## src/rtl/stopwatch_core.sv

```systemverilog
// Stopwatch/timer core: N-digit BCD up/down count with preset, pausable prescaler,
// split hold and a circular lap stash that overwrites its oldest entry when full.
module stopwatch_core #(
  parameter int CLK_FREQ    = 100000000,
  parameter int TICK_CYCLES = 10000000,
  parameter int DIGITS      = 4,
  parameter int LAP_DEPTH   = 8
) (
  input  logic                           clk,
  input  logic                           reset_n,
  input  logic                           start_stop,
  input  logic                           clear,
  input  logic                           split,
  input  logic                           count_down,
  input  logic                           load,
  input  logic [4*DIGITS-1:0]            preset,
  input  logic                           lap_store,
  input  logic                           lap_next,
  input  logic                           lap_clear,
  output logic [4*DIGITS-1:0]            display,
  output logic [4*DIGITS-1:0]            lap_out,
  output logic [$clog2(LAP_DEPTH+1)-1:0] lap_count,
  output logic                           lap_overflow,
  output logic                           running,
  output logic                           split_active,
  output logic                           expired,
  output logic                           rollover
);

  localparam int CW = 4 * DIGITS;
  localparam int PW = (TICK_CYCLES > 1) ? $clog2(TICK_CYCLES) : 1;
  localparam int AW = $clog2(LAP_DEPTH);
  localparam int NW = $clog2(LAP_DEPTH + 1);

  localparam logic [PW-1:0] PRESC_LAST = PW'(TICK_CYCLES - 1);
  localparam logic [AW-1:0] LAST_IDX   = AW'(LAP_DEPTH - 1);
  localparam logic [NW-1:0] FULL_CNT   = NW'(LAP_DEPTH);

  if (LAP_DEPTH < 2 || DIGITS < 1 || TICK_CYCLES < 1 || CLK_FREQ < 1) begin : g_param_check
    $error("stopwatch_core: invalid parameter set");
  end

  typedef enum logic [1:0] {
    ST_IDLE,
    ST_RUNNING,
    ST_PAUSED,
    ST_EXPIRED
  } state_e;

  function automatic logic [CW-1:0] all_nines();
    logic [CW-1:0] r;
    r = '0;
    for (int i = 0; i < DIGITS; i++) r[4*i +: 4] = 4'd9;
    return r;
  endfunction

  localparam logic [CW-1:0] ALL_NINES = all_nines();

  function automatic logic [CW-1:0] bcd_inc(input logic [CW-1:0] v);
    logic [CW-1:0] r;
    logic          carry;
    r     = v;
    carry = 1'b1;
    for (int i = 0; i < DIGITS; i++) begin
      if (carry) begin
        if (v[4*i +: 4] >= 4'd9) begin
          r[4*i +: 4] = 4'd0;
        end else begin
          r[4*i +: 4] = v[4*i +: 4] + 4'd1;
          carry       = 1'b0;
        end
      end
    end
    return r;
  endfunction

  function automatic logic [CW-1:0] bcd_dec(input logic [CW-1:0] v);
    logic [CW-1:0] r;
    logic          borrow;
    r      = v;
    borrow = 1'b1;
    for (int i = 0; i < DIGITS; i++) begin
      if (borrow) begin
        if (v[4*i +: 4] == 4'd0) begin
          r[4*i +: 4] = 4'd9;
        end else begin
          r[4*i +: 4] = v[4*i +: 4] - 4'd1;
          borrow      = 1'b0;
        end
      end
    end
    return r;
  endfunction

  function automatic logic [CW-1:0] bcd_clamp(input logic [CW-1:0] v);
    logic [CW-1:0] r;
    r = v;
    for (int i = 0; i < DIGITS; i++) begin
      if (v[4*i +: 4] > 4'd9) r[4*i +: 4] = 4'd9;
    end
    return r;
  endfunction

  function automatic logic [AW-1:0] ptr_inc(input logic [AW-1:0] p);
    return (p == LAST_IDX) ? '0 : p + AW'(1);
  endfunction

  function automatic logic [AW-1:0] ptr_dec(input logic [AW-1:0] p);
    return (p == '0) ? LAST_IDX : p - AW'(1);
  endfunction

  state_e        state_q, state_d;
  logic [CW-1:0] count_q, count_d;
  logic [PW-1:0] presc_q, presc_d;
  logic [CW-1:0] preset_q, preset_d;
  logic          mode_down_q, mode_down_d;
  logic [CW-1:0] split_q, split_d;
  logic          split_active_q, split_active_d;
  logic [CW-1:0] display_q, display_d;
  logic          running_q, running_d;
  logic          expired_q, expired_d;
  logic          rollover_q, rollover_d;

  logic [CW-1:0] stash_q [LAP_DEPTH];
  logic [AW-1:0] wr_ptr_q, wr_ptr_d;
  logic [AW-1:0] rd_ptr_q, rd_ptr_d;
  logic [NW-1:0] lap_count_q, lap_count_d;
  logic          lap_overflow_q, lap_overflow_d;
  logic [CW-1:0] lap_out_q, lap_out_d;
  logic          lap_we;
  logic [AW-1:0] oldest_idx;

  always_comb begin
    // NOTE: every *_d gets its hold value first so no branch leaves one unassigned,
    // which would otherwise infer a latch.
    state_d        = state_q;
    count_d        = count_q;
    presc_d        = presc_q;
    preset_d       = preset_q;
    mode_down_d    = mode_down_q;
    split_d        = split_q;
    split_active_d = split_active_q;
    expired_d      = 1'b0;
    rollover_d     = 1'b0;

    if (clear) begin
      state_d = ST_IDLE;
      count_d = mode_down_q ? preset_q : '0;
      presc_d = '0;
    end else begin
      unique case (state_q)
        ST_IDLE: begin
          mode_down_d = count_down;
          presc_d     = '0;
          if (load) begin
            preset_d = bcd_clamp(preset);
            count_d  = bcd_clamp(preset);
          end
          if (start_stop && !(count_down && count_d == '0)) state_d = ST_RUNNING;
        end
        ST_RUNNING: begin
          // The tick is processed even on the pausing cycle, so the fraction resumes exactly.
          if (presc_q == PRESC_LAST) begin
            presc_d = '0;
            if (mode_down_q) begin
              count_d = bcd_dec(count_q);
              if (count_d == '0) begin
                state_d   = ST_EXPIRED;
                expired_d = 1'b1;
              end
            end else begin
              count_d    = bcd_inc(count_q);
              rollover_d = (count_q == ALL_NINES);
            end
          end else begin
            presc_d = presc_q + PW'(1);
          end
          if (split) begin
            split_active_d = !split_active_q;
            if (!split_active_q) split_d = count_q;
          end
          if (start_stop && state_d == ST_RUNNING) state_d = ST_PAUSED;
        end
        ST_PAUSED: begin
          if (start_stop) state_d = ST_RUNNING;
        end
        ST_EXPIRED: begin
          count_d = '0;
          if (start_stop) state_d = ST_IDLE;
        end
        default: state_d = ST_IDLE;
      endcase
    end

    if (state_d != ST_RUNNING) split_active_d = 1'b0;
    running_d = (state_d == ST_RUNNING);
    display_d = split_active_d ? split_d : count_d;
  end

  // Without wrap-around the oldest entry is slot 0; once full it sits at the write pointer.
  assign oldest_idx = (lap_count_q == FULL_CNT) ? wr_ptr_q : '0;

  always_comb begin
    wr_ptr_d       = wr_ptr_q;
    rd_ptr_d       = rd_ptr_q;
    lap_count_d    = lap_count_q;
    lap_overflow_d = lap_overflow_q;
    lap_we         = 1'b0;

    if (lap_clear) begin
      wr_ptr_d       = '0;
      rd_ptr_d       = '0;
      lap_count_d    = '0;
      lap_overflow_d = 1'b0;
    end else if (lap_store) begin
      lap_we   = 1'b1;
      rd_ptr_d = wr_ptr_q;
      wr_ptr_d = ptr_inc(wr_ptr_q);
      if (lap_count_q == FULL_CNT) lap_overflow_d = 1'b1;
      else                         lap_count_d    = lap_count_q + NW'(1);
    end else if (lap_next && lap_count_q != '0) begin
      rd_ptr_d = (rd_ptr_q == oldest_idx) ? ptr_dec(wr_ptr_q) : ptr_dec(rd_ptr_q);
    end

    if (lap_count_d == '0) lap_out_d = '0;
    else if (lap_we)       lap_out_d = count_q;
    else                   lap_out_d = stash_q[rd_ptr_d];
  end

  // NOTE: non-blocking assignments make every flop sample pre-edge values,
  // independent of the order of statements in this block.
  always_ff @(posedge clk) begin
    if (!reset_n) begin
      state_q        <= ST_IDLE;
      count_q        <= '0;
      presc_q        <= '0;
      preset_q       <= '0;
      mode_down_q    <= 1'b0;
      split_q        <= '0;
      split_active_q <= 1'b0;
      display_q      <= '0;
      running_q      <= 1'b0;
      expired_q      <= 1'b0;
      rollover_q     <= 1'b0;
      wr_ptr_q       <= '0;
      rd_ptr_q       <= '0;
      lap_count_q    <= '0;
      lap_overflow_q <= 1'b0;
      lap_out_q      <= '0;
      // NOTE: the stash is deliberately reset so no stale lap survives a reset;
      // this forces it into flops rather than a RAM macro.
      for (int i = 0; i < LAP_DEPTH; i++) stash_q[i] <= '0;
    end else begin
      state_q        <= state_d;
      count_q        <= count_d;
      presc_q        <= presc_d;
      preset_q       <= preset_d;
      mode_down_q    <= mode_down_d;
      split_q        <= split_d;
      split_active_q <= split_active_d;
      display_q      <= display_d;
      running_q      <= running_d;
      expired_q      <= expired_d;
      rollover_q     <= rollover_d;
      wr_ptr_q       <= wr_ptr_d;
      rd_ptr_q       <= rd_ptr_d;
      lap_count_q    <= lap_count_d;
      lap_overflow_q <= lap_overflow_d;
      lap_out_q      <= lap_out_d;
      if (lap_we) stash_q[wr_ptr_q] <= count_q;
    end
  end

  assign display      = display_q;
  assign lap_out      = lap_out_q;
  assign lap_count    = lap_count_q;
  assign lap_overflow = lap_overflow_q;
  assign running      = running_q;
  assign split_active = split_active_q;
  assign expired      = expired_q;
  assign rollover     = rollover_q;

endmodule

```

## config.mk

```make
export PLATFORM = asap7
export DESIGN_NAME = stopwatch_core
export DESIGN_NICKNAME = d
export VERILOG_FILES = /design/src/rtl/stopwatch_core.sv
export SDC_FILE = /design/constraint.sdc
export NUM_CORES = 1
export LEC_CHECK = 0
export BUFFER_PORTS_ARGS = -buffer_cell BUFx2_ASAP7_75t_R
export CAP_MARGIN = 20
export CORE_ASPECT_RATIO = 1.75
export CORE_UTILIZATION = 55
export CORNER = TC
export DETAILED_ROUTE_END_ITERATION = 8
export PLACE_DENSITY_LB_ADDON = 0.05
export SLEW_MARGIN = 10
export SYNTH_ARGS = -nofsm -noshare
export SYNTH_HDL_FRONTEND = slang
export SYNTH_SLANG_ARGS = --single-unit
```

## constraint.sdc

```tcl
# times in ps, capacitances in fF
create_clock -name clk -period 570 [get_ports clk]
set_input_delay 85.5 -clock clk [delete_from_list [all_inputs] [get_ports clk]]
set_output_delay 85.5 -clock clk [all_outputs]
set_load 0.5 [all_outputs]
```

## asap7_excerpts/config.mk

```make
# Some lines of asap7/config.mk
# A value set with ?= is a default, which the design's own settings replace.
export DONT_USE_CELLS          = *x1p*_ASAP7* *xp*_ASAP7*
export DONT_USE_CELLS          += SDF* ICG*
export IO_PLACER_H             ?= M4
export IO_PLACER_V             ?= M5
export MIN_ROUTING_LAYER       ?= M2
export MIN_CLK_ROUTING_LAYER   ?= M4
export MAX_ROUTING_LAYER       ?= M7
```

## asap7_excerpts/tech.lef

```lef
# Some lines of asap7/lef/asap7_tech_1x_201209.lef
LAYER M2
  TYPE ROUTING ;
  DIRECTION HORIZONTAL ;
  WIDTH 0.018 ;
  PITCH 0.045 0.036 ;
END M2
LAYER M3
  TYPE ROUTING ;
  DIRECTION VERTICAL ;
  PITCH 0.036 ;
  WIDTH 0.018 ;
END M3
LAYER M4
  TYPE ROUTING ;
  DIRECTION HORIZONTAL ;
  PITCH 0.048 ;
  WIDTH 0.024 ;
END M4
LAYER M5
  TYPE ROUTING ;
  DIRECTION VERTICAL ;
  PITCH 0.048 ;
  WIDTH 0.024 ;
END M5
LAYER M6
  TYPE ROUTING ;
  DIRECTION HORIZONTAL ;
  PITCH 0.064 ;
  WIDTH 0.032 ;
END M6
LAYER M7
  TYPE ROUTING ;
  DIRECTION VERTICAL ;
  PITCH 0.064 ;
  WIDTH 0.032 ;
  TYPE ROUTING ;
  DIRECTION VERTICAL ;
END M7
# Some lines of asap7/lef/asap7sc7p5t_28_R_1x_220121a.lef
SITE asap7sc7p5t
  CLASS CORE ;
  SIZE 0.054 BY 0.270 ;
END asap7sc7p5t
```

## asap7_excerpts/setRC.tcl

```tcl
# Some lines of asap7/setRC.tcl
# kohm/um and fF/um, for estimates until the routed wires are extracted.
set_layer_rc -layer M2 -resistance 4.62311E-02 -capacitance 1.84542E-01
set_layer_rc -layer M3 -resistance 3.63251E-02 -capacitance 1.53955E-01
set_layer_rc -layer M4 -resistance 2.03083E-02 -capacitance 1.89434E-01
set_layer_rc -layer M5 -resistance 1.93005E-02 -capacitance 1.71593E-01
set_layer_rc -layer M6 -resistance 1.18619E-02 -capacitance 1.76146E-01
set_layer_rc -layer M7 -resistance 1.25311E-02 -capacitance 1.47030E-01
set_wire_rc -signal -resistance 3.23151E-02 -capacitance 1.73323E-01
set_wire_rc -clock -resistance 5.13971E-02 -capacitance 1.44549E-01
```

## asap7_excerpts/cells.lib

```liberty
/* Excerpt of the cell library that the flow read, with its values unchanged. Cells: for some kinds
   of gate, the type with the most total area after synthesis of the first run. Some cells of the
   worst setup path after layout of the first run are included. Some of that path's arcs have their
   delay table, with only the index points near the path's slews and loads. Where several tables fit
   an arc's edges, the slowest sets its delay; tables that set no delay on this path are left out.
   Further tables are examples, with their first few index points only. All files have the units and
   conditions of the first. Everything else is left out. */
/* asap7/lib/NLDM/asap7sc7p5t_AO_RVT_TT_nldm_211120.lib.gz */
library (asap7sc7p5t_AO_RVT_TT_nldm_211120) {
  delay_model : table_lookup;
  capacitive_load_unit (1,ff);
  leakage_power_unit : "1pW";
  time_unit : "1ps";
  voltage_unit : "1V";
  input_threshold_pct_fall : 50;
  input_threshold_pct_rise : 50;
  nom_temperature : 25;
  nom_voltage : 0.7;
  output_threshold_pct_fall : 50;
  output_threshold_pct_rise : 50;
  slew_lower_threshold_pct_fall : 10;
  slew_lower_threshold_pct_rise : 10;
  slew_upper_threshold_pct_fall : 90;
  slew_upper_threshold_pct_rise : 90;
  operating_conditions (PVT_0P7V_25C) {
    process : 1;
    temperature : 25;
    voltage : 0.7;
  }
  lu_table_template (delay_template_7x7_x1) {
    variable_1 : input_net_transition;
    variable_2 : total_output_net_capacitance;
  }
  cell (AO31x2_ASAP7_75t_R) {
    area : 0.23328;
    pin (Y) {
      direction : output;
      function : "(A1 * A2 * A3) + (B)";
      timing () {
        related_pin : "A2";
        timing_sense : positive_unate;
        timing_type : combinational;
        cell_fall (delay_template_7x7_x1) {
          index_1 ("40, 80");
          index_2 ("1.44, 2.88");
          values ( \
            "27.3031, 30.4439", \
            "33.2412, 36.5244" \
          );
        }
      }
    }
    pin (A1) {
      direction : input;
      capacitance : 1.10756;
    }
    pin (A2) {
      direction : input;
      capacitance : 1.03094;
    }
    pin (A3) {
      direction : input;
      capacitance : 1.02065;
    }
    pin (B) {
      direction : input;
      capacitance : 0.911775;
    }
  }
}
/* asap7/lib/NLDM/asap7sc7p5t_OA_RVT_TT_nldm_211120.lib.gz */
library (asap7sc7p5t_OA_RVT_TT_nldm_211120) {
  lu_table_template (delay_template_7x7_x1) {
    variable_1 : input_net_transition;
    variable_2 : total_output_net_capacitance;
  }
  cell (OAI21x1_ASAP7_75t_R) {
    area : 0.11664;
    leakage_power () {
      value : 140.085;
    }
    pin (Y) {
      direction : output;
      function : "(!A1 * !A2) + (!B)";
      timing () {
        related_pin : "B";
        timing_sense : negative_unate;
        timing_type : combinational;
        when : "(!A1 * A2)";
        cell_rise (delay_template_7x7_x1) {
          index_1 ("5, 10, 20");
          index_2 ("0.72, 1.44");
          values ( \
            "5.88369, 7.38164", \
            "7.60253, 9.22537", \
            "10.0604, 12.2765" \
          );
        }
      }
    }
    pin (A1) {
      direction : input;
      capacitance : 1.1124;
    }
    pin (A2) {
      direction : input;
      capacitance : 0.952497;
    }
    pin (B) {
      direction : input;
      capacitance : 1.25069;
    }
  }
}
/* asap7/lib/NLDM/asap7sc7p5t_SEQ_RVT_TT_nldm_220123.lib */
library (asap7sc7p5t_SEQ_RVT_TT_nldm_220123) {
  lu_table_template (delay_template_7x7) {
    variable_1 : input_net_transition;
    variable_2 : total_output_net_capacitance;
  }
  power_lut_template (passive_power_template_7x1) {
    variable_1 : input_transition_time;
  }
  cell (DFFHQNx1_ASAP7_75t_R) {
    area : 0.2916;
    leakage_power () {
      value : 229.737;
    }
    pin (QN) {
      direction : output;
      function : "IQN";
      timing () {
        related_pin : "CLK";
        timing_sense : non_unate;
        timing_type : rising_edge;
        cell_rise (delay_template_7x7) {
          index_1 ("10, 20");
          index_2 ("5.76, 11.52, 23.04");
          values ( \
            "74.7336, 98.3684, 144.016", \
            "77.9935, 101.628, 147.28" \
          );
        }
      }
    }
    pin (CLK) {
      direction : input;
      capacitance : 0.474736;
      internal_power () {
        when : "(!D * !QN)";
        fall_power (passive_power_template_7x1) {
          index_1 ("5, 10");
          values ( \
            "0.573837, 0.570405" \
          );
        }
      }
    }
    pin (D) {
      direction : input;
      capacitance : 0.558822;
    }
    ff (IQN,IQNN) {
      clocked_on : "CLK";
      next_state : "!D";
    }
  }
}
/* asap7/lib/NLDM/asap7sc7p5t_SIMPLE_RVT_TT_nldm_211120.lib.gz */
library (asap7sc7p5t_SIMPLE_RVT_TT_nldm_211120) {
  lu_table_template (delay_template_7x7_x1) {
    variable_1 : input_net_transition;
    variable_2 : total_output_net_capacitance;
  }
  cell (AND5x1_ASAP7_75t_R) {
    area : 0.11664;
    pin (Y) {
      direction : output;
      function : "(A * B * C * D * E)";
      timing () {
        related_pin : "E";
        timing_sense : positive_unate;
        timing_type : combinational;
        cell_fall (delay_template_7x7_x1) {
          index_1 ("20, 40");
          index_2 ("5.76, 11.52");
          values ( \
            "45.1237, 64.0465", \
            "52.0948, 71.025" \
          );
        }
      }
    }
    pin (A) {
      direction : input;
      capacitance : 0.515454;
    }
    pin (B) {
      direction : input;
      capacitance : 0.467662;
    }
    pin (C) {
      direction : input;
      capacitance : 0.466734;
    }
    pin (D) {
      direction : input;
      capacitance : 0.468173;
    }
    pin (E) {
      direction : input;
      capacitance : 0.505024;
    }
  }
  cell (OR3x1_ASAP7_75t_R) {
    area : 0.08748;
    leakage_power () {
      value : 98.7865;
    }
    pin (Y) {
      direction : output;
      function : "(A) + (B) + (C)";
    }
    pin (A) {
      direction : input;
      capacitance : 0.591509;
    }
    pin (B) {
      direction : input;
      capacitance : 0.553062;
    }
    pin (C) {
      direction : input;
      capacitance : 0.553348;
    }
  }
  cell (OR4x1_ASAP7_75t_R) {
    area : 0.10206;
    pin (Y) {
      direction : output;
      function : "(A) + (B) + (C) + (D)";
      timing () {
        related_pin : "C";
        timing_sense : positive_unate;
        timing_type : combinational;
        cell_fall (delay_template_7x7_x1) {
          index_1 ("5, 10");
          index_2 ("1.44, 2.88, 5.76, 11.52");
          values ( \
            "40.037, 46.6531, 57.6871, 77.3839", \
            "41.0928, 47.6996, 58.7343, 78.4318" \
          );
        }
      }
    }
    pin (A) {
      direction : input;
      capacitance : 0.596175;
    }
    pin (B) {
      direction : input;
      capacitance : 0.551855;
    }
    pin (C) {
      direction : input;
      capacitance : 0.547777;
    }
    pin (D) {
      direction : input;
      capacitance : 0.567232;
    }
  }
}
```

# [Yosys cells after proc, flatten, opt, wreduce, memory -nomap -nowiden]
# Memories as Yosys holds them, arrays and structs flattened. A register that Yosys moved wholly into a read port is not among the register bits.
# Cells that the tools add are included.
[word_totals] word_cells=199 regBits=106 inputBits=26 ramBits=128 n_memories=1
[op_classes] add_sub_neg=13 eq_ne=11 n_bitwise=5 n_lt_le_gt_ge=8 n_reduce_logical=27 mux=119
[mem_list] name="stash_q" words=8 width=16 read_ports=1 rd_ports_with_merged_regs=1 write_ports=8 line="124" source="logic [CW-1:0] stash_q [LAP_DEPTH];"
[op_table] cell="$mux 16" count=13
[op_table] cell="$mux 4" count=37
[op_table] cell="$pmux 16 s3" count=1
[op_table] cell="$pmux 24 s2" count=1
[op_table] cell="$mux 1" count=46
[op_table] cell="$logic_not 16->1" count=2
[op_table] cell="$mux 3" count=9
[op_table] cell="$add 24x1->24 const B" count=1
[op_table] cell="$eq 24x24->1 const B" count=1
[op_table] cell="$mux 24" count=1
[op_table] cell="$add 4x1->4 const B" count=5
[op_table] cell="$logic_not 4->1" count=5
[op_table] cell="$mux 2" count=10
[op_table] cell="$eq 16x16->1 const B" count=1
[op_table] cell="$ge 4x4->1 const B" count=4
[op_table] cell="$gt 4x4->1 const B" count=4
[op_table] cell="$reduce_or 16->1" count=1
[op_table] cell="$sub 4x1->4 const B" count=4
[op_table] cell="$reduce_or 5->1" count=2
[op_table] cell="$pmux 2 s4" count=1
[op_table] cell="$eq 2x1->1 const B" count=3
[op_table] cell="$logic_not 3->1" count=2
[op_table] cell="$reduce_or 2->1" count=3
[op_table] cell="$sub 3x1->3 const B" count=2
[op_table] cell="14 further kinds" count=24

# [Logic depth before layout (Yosys ltp)]
# Gate-level depths: netlist of the first run.
[depth] depth_word=35 mapped_depth=13 depth_no_buf=9

# [Worst setup path before layout of the first run]
# No wires, ideal clock.
[synth_timing] path_type="register -> register" from="register presc_q[0]" to="register presc_q[23]" n_path_buf=0 slack_ps=151.6 required_ps=549.9 synth_period_minus_slack_ps=418.4 t_arrival_ps=398.2 stages_incl_launch_ff=10 path_cell_list="DFFHQNx1 -> OR3x1 -> OR5x1 -> OR2x2 -> OR5x1 -> OR2x2 -> OR4x1 -> NOR2x1 -> XNOR2x1 -> OA211x2"
[synth_via] elab_chain_len=3
[synth_lines] item="start, declared" line="114" source="logic [PW-1:0] presc_q, presc_d;"
[synth_lines] item="start signal, assigned" line="256" source="presc_q <= presc_d;"
[synth_lines] item="$add 24x1->24 or $eq 24x24->1 (tied branches)" line="176, 163"
[synth_lines] item="$mux 24 *" line="163" source="if (presc_q == PRESC_LAST) begin"
[synth_lines] item="$pmux 24 s2 *" line="151" source="unique case (state_q)"
# Mark *: on every way between the ends. The rest lies on a longest branch, timed or not.
# A chain may end at the register's enable or synchronous reset.

# [Worst setup path in the final report of the first run]
[layout_timing] from="register wr_ptr_q[0]" to="register lap_out_q[12] (netlist: lap_out[12]) (read register of stash_q)"
[layout_via] elab_chain_len=6
[layout_lines] item="start, declared" line="125" source="logic [AW-1:0] wr_ptr_q, wr_ptr_d;"
[layout_lines] item="start signal, assigned" line="265" source="wr_ptr_q <= wr_ptr_d;"
[layout_lines] item="$sub 3x1->3 (tied with other cells)" line="109" source="return (p == '0) ? LAST_IDX : p - AW'(1);"
[layout_lines] item="$mux 3 or $eq 3x3->1 (tied branches)" line="109, 222"
[layout_lines] item="$mux 3" line="222" source="rd_ptr_d = (rd_ptr_q == oldest_idx) ? ptr_dec(wr_ptr_q) : ptr_dec(rd_ptr_q);"
[layout_lines] item="$mux 3" line="221" source="end else if (lap_next && lap_count_q != '0) begin"
[layout_lines] item="$mux 3 *" line="215" source="end else if (lap_store) begin"
[layout_lines] item="$mux 3 *" line="210" source="if (lap_clear) begin"
[layout_lines] item="end, declared" line="129" source="logic [CW-1:0] lap_out_q, lap_out_d;"
# Marks and branches as above.

# [The excerpt's cells in the synthesized netlist of the first run]
[synth_cells_by_type] lib_cell="DFFHQNx1" count=250 total_area_um2=72.900
[synth_cells_by_type] lib_cell="OAI21x1" count=170 total_area_um2=19.829
[synth_cells_by_type] lib_cell="OR3x1" count=163 total_area_um2=14.259
[synth_cells_by_type] lib_cell="OR4x1" count=21 total_area_um2=2.143
[synth_cells_by_type] lib_cell="AO31x2" count=6 total_area_um2=1.400
[synth_cells_by_type] lib_cell="AND5x1" count=5 total_area_um2=0.583
[synth_cells_by_type] lib_cell="types not in the excerpt (37)" count=907 total_area_um2=85.031
[synth_cells_by_type] lib_cell="total" count=1522 total_area_um2=196.145

# [Cell delays on the worst setup path of the routed design of the first run]
# With extracted wires. A load is pins plus wire; the timer also models wire resistance, so a delay can differ from the table's value at that load.
[layout_path_start] path_type="register -> register" launch_clock_arrival_ps=81.0
[layout_path_arcs] lib_cell="DFFHQNx1" pins="CLK->QN" edge_in_out="rise->rise" input_wire_delay_ps=0.0 in_slew_ps=18.1 fanout=9 output_load_fF=7.25 arc_delay_ps=82.9
[layout_path_arcs] lib_cell="INVx1" pins="A->Y" edge_in_out="rise->fall" input_wire_delay_ps=0.9 in_slew_ps=75.8 fanout=8 output_load_fF=6.34 arc_delay_ps=47.7
[layout_path_arcs] lib_cell="AO31x2" pins="A2->Y" edge_in_out="fall->fall" input_wire_delay_ps=0.4 in_slew_ps=59.0 fanout=1 output_load_fF=0.46 arc_delay_ps=27.9
[layout_path_arcs] lib_cell="OA211x2" pins="B->Y" edge_in_out="fall->fall" input_wire_delay_ps=0.0 in_slew_ps=7.6 fanout=6 output_load_fF=5.25 arc_delay_ps=45.1
[layout_path_arcs] lib_cell="AND5x1" pins="E->Y" edge_in_out="fall->fall" input_wire_delay_ps=0.4 in_slew_ps=29.2 fanout=1 output_load_fF=0.67 arc_delay_ps=31.6
[layout_path_arcs] lib_cell="OR4x1" pins="C->Y" edge_in_out="fall->fall" input_wire_delay_ps=0.1 in_slew_ps=9.0 fanout=5 output_load_fF=3.69 arc_delay_ps=50.5
[layout_path_arcs] lib_cell="AO21x1" pins="B->Y" edge_in_out="fall->fall" input_wire_delay_ps=0.3 in_slew_ps=35.5 fanout=16 output_load_fF=14.69 arc_delay_ps=71.2
[layout_path_arcs] lib_cell="OA22x2" pins="B2->Y" edge_in_out="fall->fall" input_wire_delay_ps=8.5 in_slew_ps=115.0 fanout=1 output_load_fF=0.65 arc_delay_ps=50.9
[layout_path_arcs] lib_cell="AO21x1" pins="A2->Y" edge_in_out="fall->fall" input_wire_delay_ps=0.0 in_slew_ps=12.6 fanout=1 output_load_fF=1.40 arc_delay_ps=23.9
[layout_path_arcs] lib_cell="OAI21x1" pins="B->Y" edge_in_out="fall->rise" input_wire_delay_ps=0.1 in_slew_ps=16.3 fanout=1 output_load_fF=0.63 arc_delay_ps=8.9
[layout_path_end] t_arrival_ps=532.3 required_ps=634.6 slack_ps=102.3

==> metrics.txt, run 1 <==
status=finished, final reports clean; Routed WL per cell=2.58 um; Overall Global Routing Usage=11.8%; fill count=1908; largest driver fanout on the critical path=16; Final Setup Violations=0; Die ar.=439 um^2; CP required=635 ps; post-synthesis register bit count=250; Sum Neg Setup Slack=0 ps; die height=27.0 um; largest net degree at the start of global routing=69; RSZ-0062 raised after global routing=no; DRT M2 WL=1530 um; Netlist Area Pre-Place=196 um^2; Initial DRT Pass Iterations=4; wire length on M4=274 um; most common cell after layout, fill and taps aside=DFFHQNx1; Antenna Cells=0; Achievable Freq=2.14 GHz; clock root cell=BUFx8; DRT antenna net count=0; Starting Density=55.6%; Post-DP HPWL=3060 um; Layout area overhead=4.18%; final hold violations=0; CP arrival=532 ps; worst-skew pair later-pin latency=84 ps; crit share post-route=82.0%; Crit. End Element=flop; Chip Width=16.3 um; DP Area=198 um^2; Worst Hold Launch=preset[15]; synth top area cells=DFFHQNx1, OAI21x1, OR3x1; r2r setup slk=102 ps; total number of vias=13600; post-synthesis sequential area ratio=37.2%; IO Pins=67; worst reg2reg path startpoint=wr_ptr_q[0]; GRT overflow=0; drt total wl=4360 um; cts bufs inserted=14; Core Region=353 um^2; first-pass GRT wire length=6710 um; vias per cell=8.07; clock tree buffer depth=3; Slew Viols, Final=0; number of DRC markers in iteration 0=311; async set-reset flop share out of synthesis=0%; Post-CTS Hold Buffers=0; post-synth top area share=37.2%; post-CTS sizing=0; htree depth=1; Avg Cell Area, Syn=0.129 um^2; routed wl M3=2450 um; drt drc=0; Max VDD drop=3.13 mV; kind of critical path=reg -> reg; Worst-path clk slew=18 ps; cells after synthesis=1522; row cnt=92; Final Critical Period=468 ps; Net Count, Synth=1548; number of distinct library cells after synthesis=43; gpl congestion=0.554; clk sinks=250; cell taking the most area after synthesis=DFFHQNx1; CTS tree=done; total power=1.04 mW; final net count=1525; Synth Flop Type=DFFHQNx1; most frequent cells in the layout=DFFHQNx1, OAI21x1, OR3x1; post-layout instance area=204 um^2; worst setup path startpoint=wr_ptr_q[0]; leak pwr=196 nW; max_slew headroom=23.3%; power per cell area=5100 nW/um^2; vias in the first global route=12500; MaxCap Viol Count=0; Yosys warning total=1; layout cell share with drive strength beyond 1=27.8%; Hold Crit Class=in -> reg; Slew @ Worst Pin=245 ps; Worst Skew=7.68 ps; Post-CTS Setup Inserts=0; port bufs=66; crit start category=flop
## worst max-delay path, cell delays in order (launching register included)
cell and delay [ps]:
DFFHQNx1 83, INVx1 48, AO31x2 28, OA211x2 45, AND5x1 32, OR4x1 50
AO21x1 71, OA22x2 51, AO21x1 24, OAI21x1 9
## through the flow
| step | std cells | hold slack, ps | util [%] | setup WS (ps) |
|---|---|---|---|---|
| CTS | 1689 | 34.3 | 57.9 | 107 |
| global placement | 1667 | 52.6 | 56.3 | 89.2 |
| finish | 1689 | 38.5 | 57.9 | 102 |
| floorplan | 1522 | 51.3 | - | 152 |
| detailed placement | 1667 | 52.5 | 56.3 | 84.3 |
| global route | 1689 | 31.3 | 57.9 | 87.5 |
## power breakdown
part / switching, mW / leakage, nW / total, mW / internal [mW]
Combinational: 0.0710 / 133 / 0.119 / 0.0480
Clock: 0.184 / 8.80 / 0.388 / 0.205
Sequential: 0.00601 / 54.9 / 0.536 / 0.529
Total: 0.261 / 196 / 1.04 / 0.782
## synthesized netlist by cell type (13+ instances only)
master    count
DFFHQNx1    250
OAI21x1     170
OR3x1       163
BUFx2       124
INVx1       113
AO21x1      109
AND2x2       80
NAND2x1      55
OA21x2       55
OR2x2        51
NOR2x1       43
AND3x1       41
OA211x2      36
OAI22x1      32
OA22x2       31
AND4x1       27
OR4x1        21
AOI21x1      15
AOI22x1      15
XNOR2x2      13
## cell type report
cell class / count / area, um^2 / share of cell area, %
Clock buffer: 20 / 5.45 / 2.67
Clock inverter: 2 / 0.423 / 0.207
Inverter: 114 / 5.03 / 2.46
Multi-Input combinational cell: 1017 / 107 / 52.4
Sequential cell: 250 / 72.9 / 35.7
Tap cell: 184 / 5.37 / 2.63
Timing Repair Buffer: 102 / 8.08 / 3.95
## layer usage
metal	up-vias	share of wire (%)	global-route usage, %
M4	68	6.3	1.43
M7	-	0	0
M1	5274	-	-
M6	0	0	0
M2	7649	35	24.8
M3	631	56	27.6
M5	0	2.3	2.41
## cell families (layout without fill, tap and decap cells)
| logic type | Yosys count | in the layout | synth area share [%] |
|---|---|---|---|
| AND/OR/NAND/NOR | 500 | 500 | 23.3 |
| buffers and inverters | 255 | 238 | 8.23 |
| flip-flops | 250 | 250 | 37.2 |
| XOR/XNOR | 23 | 23 | 1.90 |
| AO/OA/AOI/OAI | 494 | 494 | 29.4 |
## registers in the layout (all words and copies together) (netlist names)
| signal | count |
|---|---|
| running | 1 |
| rd_ptr_q | 3 |
| rollover | 1 |
| lap_out | 16 |
| mode_down_q | 1 |
| wr_ptr_q | 3 |
| stash_q | 128 |
| lap_count | 4 |
| lap_overflow | 1 |
| expired | 1 |
| preset_q | 16 |
| split_q | 16 |
| state_q | 2 |
| display | 16 |
| count_q | 16 |
| presc_q | 24 |
| split_active | 1 |
## worst paths after layout
kind                  end  depth (start not counted)
max           lap_out[12]                          9
min          preset_q[15]                          2
max reg2reg   lap_out[12]                          9
min reg2reg    count_q[0]                          1
(Power assumes the default switching activity.)
==> run 2: changes to the inputs <==
==> constraint.sdc (replaced) <==
# times in ps, capacitances in fF
create_clock -name clk -period 480 [get_ports clk]
set_input_delay 72 -clock clk [delete_from_list [all_inputs] [get_ports clk]]
set_output_delay 72 -clock clk [all_outputs]
set_load 0.5 [all_outputs]
==> run 2 against run 1 <==
- global-route usage is 0.30 points higher
- setup slack worse by 75 ps
- cell count is 1.5% higher
- register-to-register slack worse by 75 ps
- die area stayed put
- total power is 20% higher
- clock skew is 0.082 ps higher
- combinational power is 23% higher
- maximum frequency is 3.3% higher
- routed wire length is 2.5% higher
- sequential power is 19% higher
- clock power is 21% higher
==> metrics.txt, run 2 (synthesized netlist as in run 1, its figures left out) <==
status=finished, final reports clean (unchanged); CTS tree=done (unchanged); Worst-path clk slew=18 ps (about the same); Achievable Freq=2.21 GHz (was 2.14 GHz); Post-CTS Setup Inserts=0 (unchanged); first-pass GRT wire length=6890 um (was 6710 um); Final Critical Period=453 ps (was 468 ps); drt drc=0 (unchanged); max reg flops=128 (unchanged); kind of critical path=reg -> reg (unchanged); drt total wl=4470 um (was 4360 um); Sum Neg Setup Slack=0 ps (unchanged); r2r setup slk=27 ps (was 102 ps); Antenna Cells=0 (unchanged); crit start category=flop (unchanged); largest net degree at the start of global routing=92 (was 69); Layout area overhead=5.44% (was 4.18%); uppermost layer routed=M5 (unchanged); vias per cell=8.02 (was 8.07); power per cell area=6060 nW/um^2 (was 5100 nW/um^2); Routed WL per cell=2.61 um (was 2.58 um); Starting Density=55.6% (unchanged); clock tree buffer depth=3 (unchanged); Crit. End Element=flop (unchanged); port bufs=66 (unchanged); max_slew headroom=23.2% (was 23.3%); htree depth=1 (unchanged); IO Pins=67 (unchanged); RSZ-0062 raised after global routing=no (unchanged); Initial DRT Pass Iterations=4 (unchanged); gpl congestion=0.575 (was 0.554); Top reg by flops=stash_q (unchanged); Final Setup Violations=0 (unchanged); worst r2r dst=lap_out[10] (was lap_out[12]); total number of vias=13800 (was 13600); Overall Global Routing Usage=12.1% (was 11.8%); final hold violations=0 (unchanged); CP required=545 ps (was 635 ps); largest driver fanout on the critical path=16 (unchanged); CP arrival=518 ps (was 532 ps); clk sinks=250 (unchanged); MaxCap Viol Count=0 (unchanged); layout cell share with drive strength beyond 1=29.0% (was 27.8%); worst setup path startpoint=lap_count[0] (was wr_ptr_q[0]); leak pwr=202 nW (was 196 nW); Worst Skew=7.76 ps (was 7.68 ps); die height=27.0 um (unchanged); routed wl M3=2530 um (was 2450 um); GRT overflow=0 (unchanged); worst reg2reg path startpoint=lap_count[0] (was wr_ptr_q[0]); number of DRC markers in iteration 0=256 (was 311); final net count=1549 (was 1525); post-CTS sizing=0 (unchanged); Die ar.=439 um^2 (unchanged); DRT antenna net count=0 (unchanged); clock root cell=BUFx8 (unchanged); row cnt=92 (unchanged); crit share post-route=94.4% (was 82.0%); DRT M2 WL=1540 um (was 1530 um); Hold Crit Class=in -> reg (unchanged); vias in the first global route=12700 (was 12500); Final Util=58.6% (was 57.9%); wire length on M4=271 um (was 274 um); Post-DP HPWL=3180 um (was 3060 um); Max VDD drop=3.71 mV (was 3.13 mV); most frequent cells in the layout=DFFHQNx1, OAI21x1, OR3x1 (unchanged); Slew @ Worst Pin=246 ps (was 245 ps); Post-CTS Hold Buffers=0 (unchanged); worst-skew pair later-pin latency=84 ps (about the same); cts bufs inserted=14 (unchanged); crit path to=lap_out[10] (was lap_out[12]); Largest regs=stash_q (128), presc_q (24) (unchanged); Chip Width=16.3 um (unchanged); worst r2r path cells=9 (unchanged); Slew Viols, Final=0 (unchanged); Core Region=353 um^2 (unchanged); most common cell after layout, fill and taps aside=DFFHQNx1 (unchanged)
-- run 2: cell count changes in the layout (fill, tap and decap cells not counted) --
cell,delta
BUFx10,+2
BUFx2,+2
BUFx24,+1
BUFx3,+21
BUFx4f,-2
BUFx6f,+1
CKINVDCx10,-1
INVx3,+1
-- run 2: worst min-delay path by stage --
stage | start | end | slack [ps] | depth (start not counted)
2_1_floorplan | stash_q[7][0] | stash_q[7][0] | 51 | 1
3_3_place_gp | stash_q[7][12] | stash_q[7][12] | 53 | 1
3_5_place_dp | stash_q[7][6] | stash_q[7][6] | 52 | 1
4_1_cts | reset_n | wr_ptr_q[0] | 18 | 2
5_1_grt | preset[15] | preset_q[15] | 18 | 2
6_report | reset_n | wr_ptr_q[0] | 19 | 2
-- run 2: per-stage QoR --
step	hold slack [ps]	setup WS, ps	cell area, um^2	cells	power [mW]
floorplan	51.3	61.6	196	1522	0.780
CTS	18.0	31.8	207	1714	1.26
global route	17.6	13.2	207	1714	1.28
global placement	52.5	39.0	201	1691	0.804
finish	19.3	27.1	207	1714	1.25
detailed placement	52.4	32.8	201	1691	0.804
-- run 2: layout make-up --
class                   instances  area (um^2)
fillers                      1875          146
multi-input cells            1017          107
flip-flops and latches        250         72.9
repair buffers                126         10.5
clock buffers                  21         5.80
well taps                     184         5.37
inverters                     114         5.03
clock inverters                 2        0.146
-- run 2: worst max-delay path, cell delays in order, from the launching register on --
cell and delay, ps:
DFFHQNx1 81, NAND3x2 23, OR4x1 41, OA211x2 49
AND5x1 32, OR4x1 51, AO21x1 68, OA22x2 50
AO21x1 24, OAI21x1 9
-- run 2: per-layer routing --
layer  track usage, %  vias up
M3               28.6      653
M4               1.56       88
M6                  0        0
M5               2.92        0
M2               24.6     7685
M7                  0        -
M1                  -     5325
-- run 2: power by group --
part,switching [mW],total (mW),internal [mW],leakage (nW)
logic,0.0860,0.146,0.0602,137
clock network,0.213,0.471,0.258,9.19
registers,0.00730,0.637,0.629,54.9
total,0.306,1.25,0.947,202
==> run 3: changes to the inputs <==
--- a/config.mk
+++ b/config.mk
@@ -8,7 +8,7 @@
 export BUFFER_PORTS_ARGS = -buffer_cell BUFx2_ASAP7_75t_R
 export CAP_MARGIN = 20
 export CORE_ASPECT_RATIO = 1.75
-export CORE_UTILIZATION = 55
+export CORE_UTILIZATION = 62
 export CORNER = TC
 export DETAILED_ROUTE_END_ITERATION = 8
 export PLACE_DENSITY_LB_ADDON = 0.05
==> run 3 against run 2 <==
- core utilization grew 7.6 points
- cell area decreased by 0.47%
- total power is 2.7% lower
- via count grew 0.35%
- clock power is 7.0% lower
- highest routed layer unchanged
==> metrics.txt, run 3 (synthesized netlist as in run 1, its figures left out) <==
largest net degree at the start of global routing=115 (was 92); Starting Density=63.1% (was 55.6%); RSZ-0062 raised after global routing=no (unchanged); htree depth=1 (unchanged); crit start category=flop (unchanged); Hold Crit Class=in -> reg (unchanged); Die ar.=394 um^2 (was 439 um^2); post-CTS sizing=0 (unchanged); drt drc=0 (unchanged); Top reg by flops=stash_q (unchanged); crit-path cells=NAND3x2 > OR4x1 > OA211x2 > AND5x1 > OR4x1 > AO21x1 > OA22x2 > AO21x1 > OAI21x1 (unchanged); Post-CTS Setup Inserts=0 (unchanged); Max VDD drop=2.58 mV (was 3.71 mV); largest driver fanout on the critical path=16 (unchanged); CTS tree=done (unchanged); status=finished, final reports clean (unchanged); CP required=546 ps (was 545 ps); worst r2r path cells=9 (unchanged); port bufs=66 (unchanged); Crit. End Element=flop (unchanged); vias in the first global route=12700 (about the same); Final Setup Violations=0 (unchanged); DRT antenna net count=0 (unchanged); vias per cell=8.12 (was 8.02); layout cell share with drive strength beyond 1=28.9% (was 29.0%); clk sinks=250 (unchanged); clock root cell=BUFx8 (unchanged); leak pwr=201 nW (was 202 nW); max_slew headroom=25.4% (was 23.2%); most frequent cells in the layout=DFFHQNx1, OAI21x1, OR3x1 (unchanged); total number of vias=13800 (about the same); row cnt=86 (was 92); Achievable Freq=2.21 GHz (about the same); Worst-path clk slew=19 ps (was 18 ps); Overall Global Routing Usage=13.0% (was 12.1%); Final Critical Period=453 ps (about the same); Worst Skew=9.44 ps (was 7.76 ps); crit share post-route=94.4% (about the same); clock tree buffer depth=3 (unchanged); Chip Width=15.4 um (was 16.3 um); worst-skew pair later-pin latency=86 ps (was 84 ps); Post-CTS Hold Buffers=0 (unchanged); Initial DRT Pass Iterations=4 (unchanged); GRT overflow=0 (unchanged); Post-DP HPWL=3080 um (was 3180 um); Layout area overhead=4.95% (was 5.44%); most common cell after layout, fill and taps aside=DFFHQNx1 (unchanged); Largest regs=stash_q (128), presc_q (24) (unchanged); MaxCap Viol Count=0 (unchanged); kind of critical path=reg -> reg (unchanged); final hold violations=0 (unchanged); CP max stage delay=81 ps (about the same); final net count=1546 (was 1549); drt total wl=4320 um (was 4470 um); Slew Viols, Final=0 (unchanged); gpl congestion=0.576 (was 0.575); Core Region=311 um^2 (was 353 um^2); power per cell area=5920 nW/um^2 (was 6060 nW/um^2); max reg flops=128 (unchanged); Crit-path slowest cell=DFFHQNx1 (unchanged); Routed WL per cell=2.54 um (was 2.61 um); die height=25.5 um (was 27.0 um); Final Util=66.2% (was 58.6%); Sum Neg Setup Slack=0 ps (unchanged); Antenna Cells=0 (unchanged); Slew @ Worst Pin=239 ps (was 246 ps); first-pass GRT wire length=6680 um (was 6890 um); CP arrival=519 ps (was 518 ps); IO Pins=67 (unchanged); hold path cells=2 (unchanged); number of DRC markers in iteration 0=339 (was 256); cts bufs inserted=14 (unchanged)
-- run 3: worst max-delay path, delay by kind of cell, from the launching register on --
kind,cells,cell delay [ps]
AO/OA/AOI/OAI,5,199
flip-flops,1,81
AND/OR/NAND/NOR,4,146
-- run 3: power by group --
part           internal [mW]  leakage (nW)  switching, mW
logic                 0.0603           138         0.0857
clock network          0.220          8.07          0.218
registers              0.629          54.9        0.00705
-- run 3: layer usage --
layer / track usage, % / routed length [um]
M4: 1.74 / 315
M5: 2.65 / 103
M2: 26.3 / 1460
M7: 0 / 0
M6: 0 / 0
M3: 31.4 / 2450
-- run 3: stage by stage --
step / total power, mW / hold WS [ps] / setup WS (ps) / instances / area [um^2]
after floorplan: 0.780 / 51.3 / 61.6 / 1522 / 196
after global placement: 0.803 / 52.5 / 39.6 / 1676 / 200
after detailed placement: 0.803 / 52.6 / 33.8 / 1676 / 200
after CTS: 1.22 / 21.1 / 32.4 / 1700 / 206
after global routing: 1.24 / 18.5 / 15.2 / 1700 / 206
final: 1.22 / 22.6 / 27.1 / 1700 / 206
-- run 3: layout make-up --
type / instances / area, um^2
clock inverter: 4 / 0.365
inverter: 114 / 5.03
clock buffer: 20 / 5.00
multi-input combinational: 1017 / 107
timing repair buffer: 123 / 10.4
tap: 172 / 5.02
fill: 1660 / 105
sequential: 250 / 72.9
-- run 3: final timing paths --
path | slack, ps | end | startpoint
setup / recovery | 27 | lap_out[8] | lap_count[0]
hold / removal | 23 | preset_q[15] | preset[15]
setup reg to reg | 27 | lap_out[8] | lap_count[0]
hold reg to reg | 50 | count_q[11] | preset_q[11]
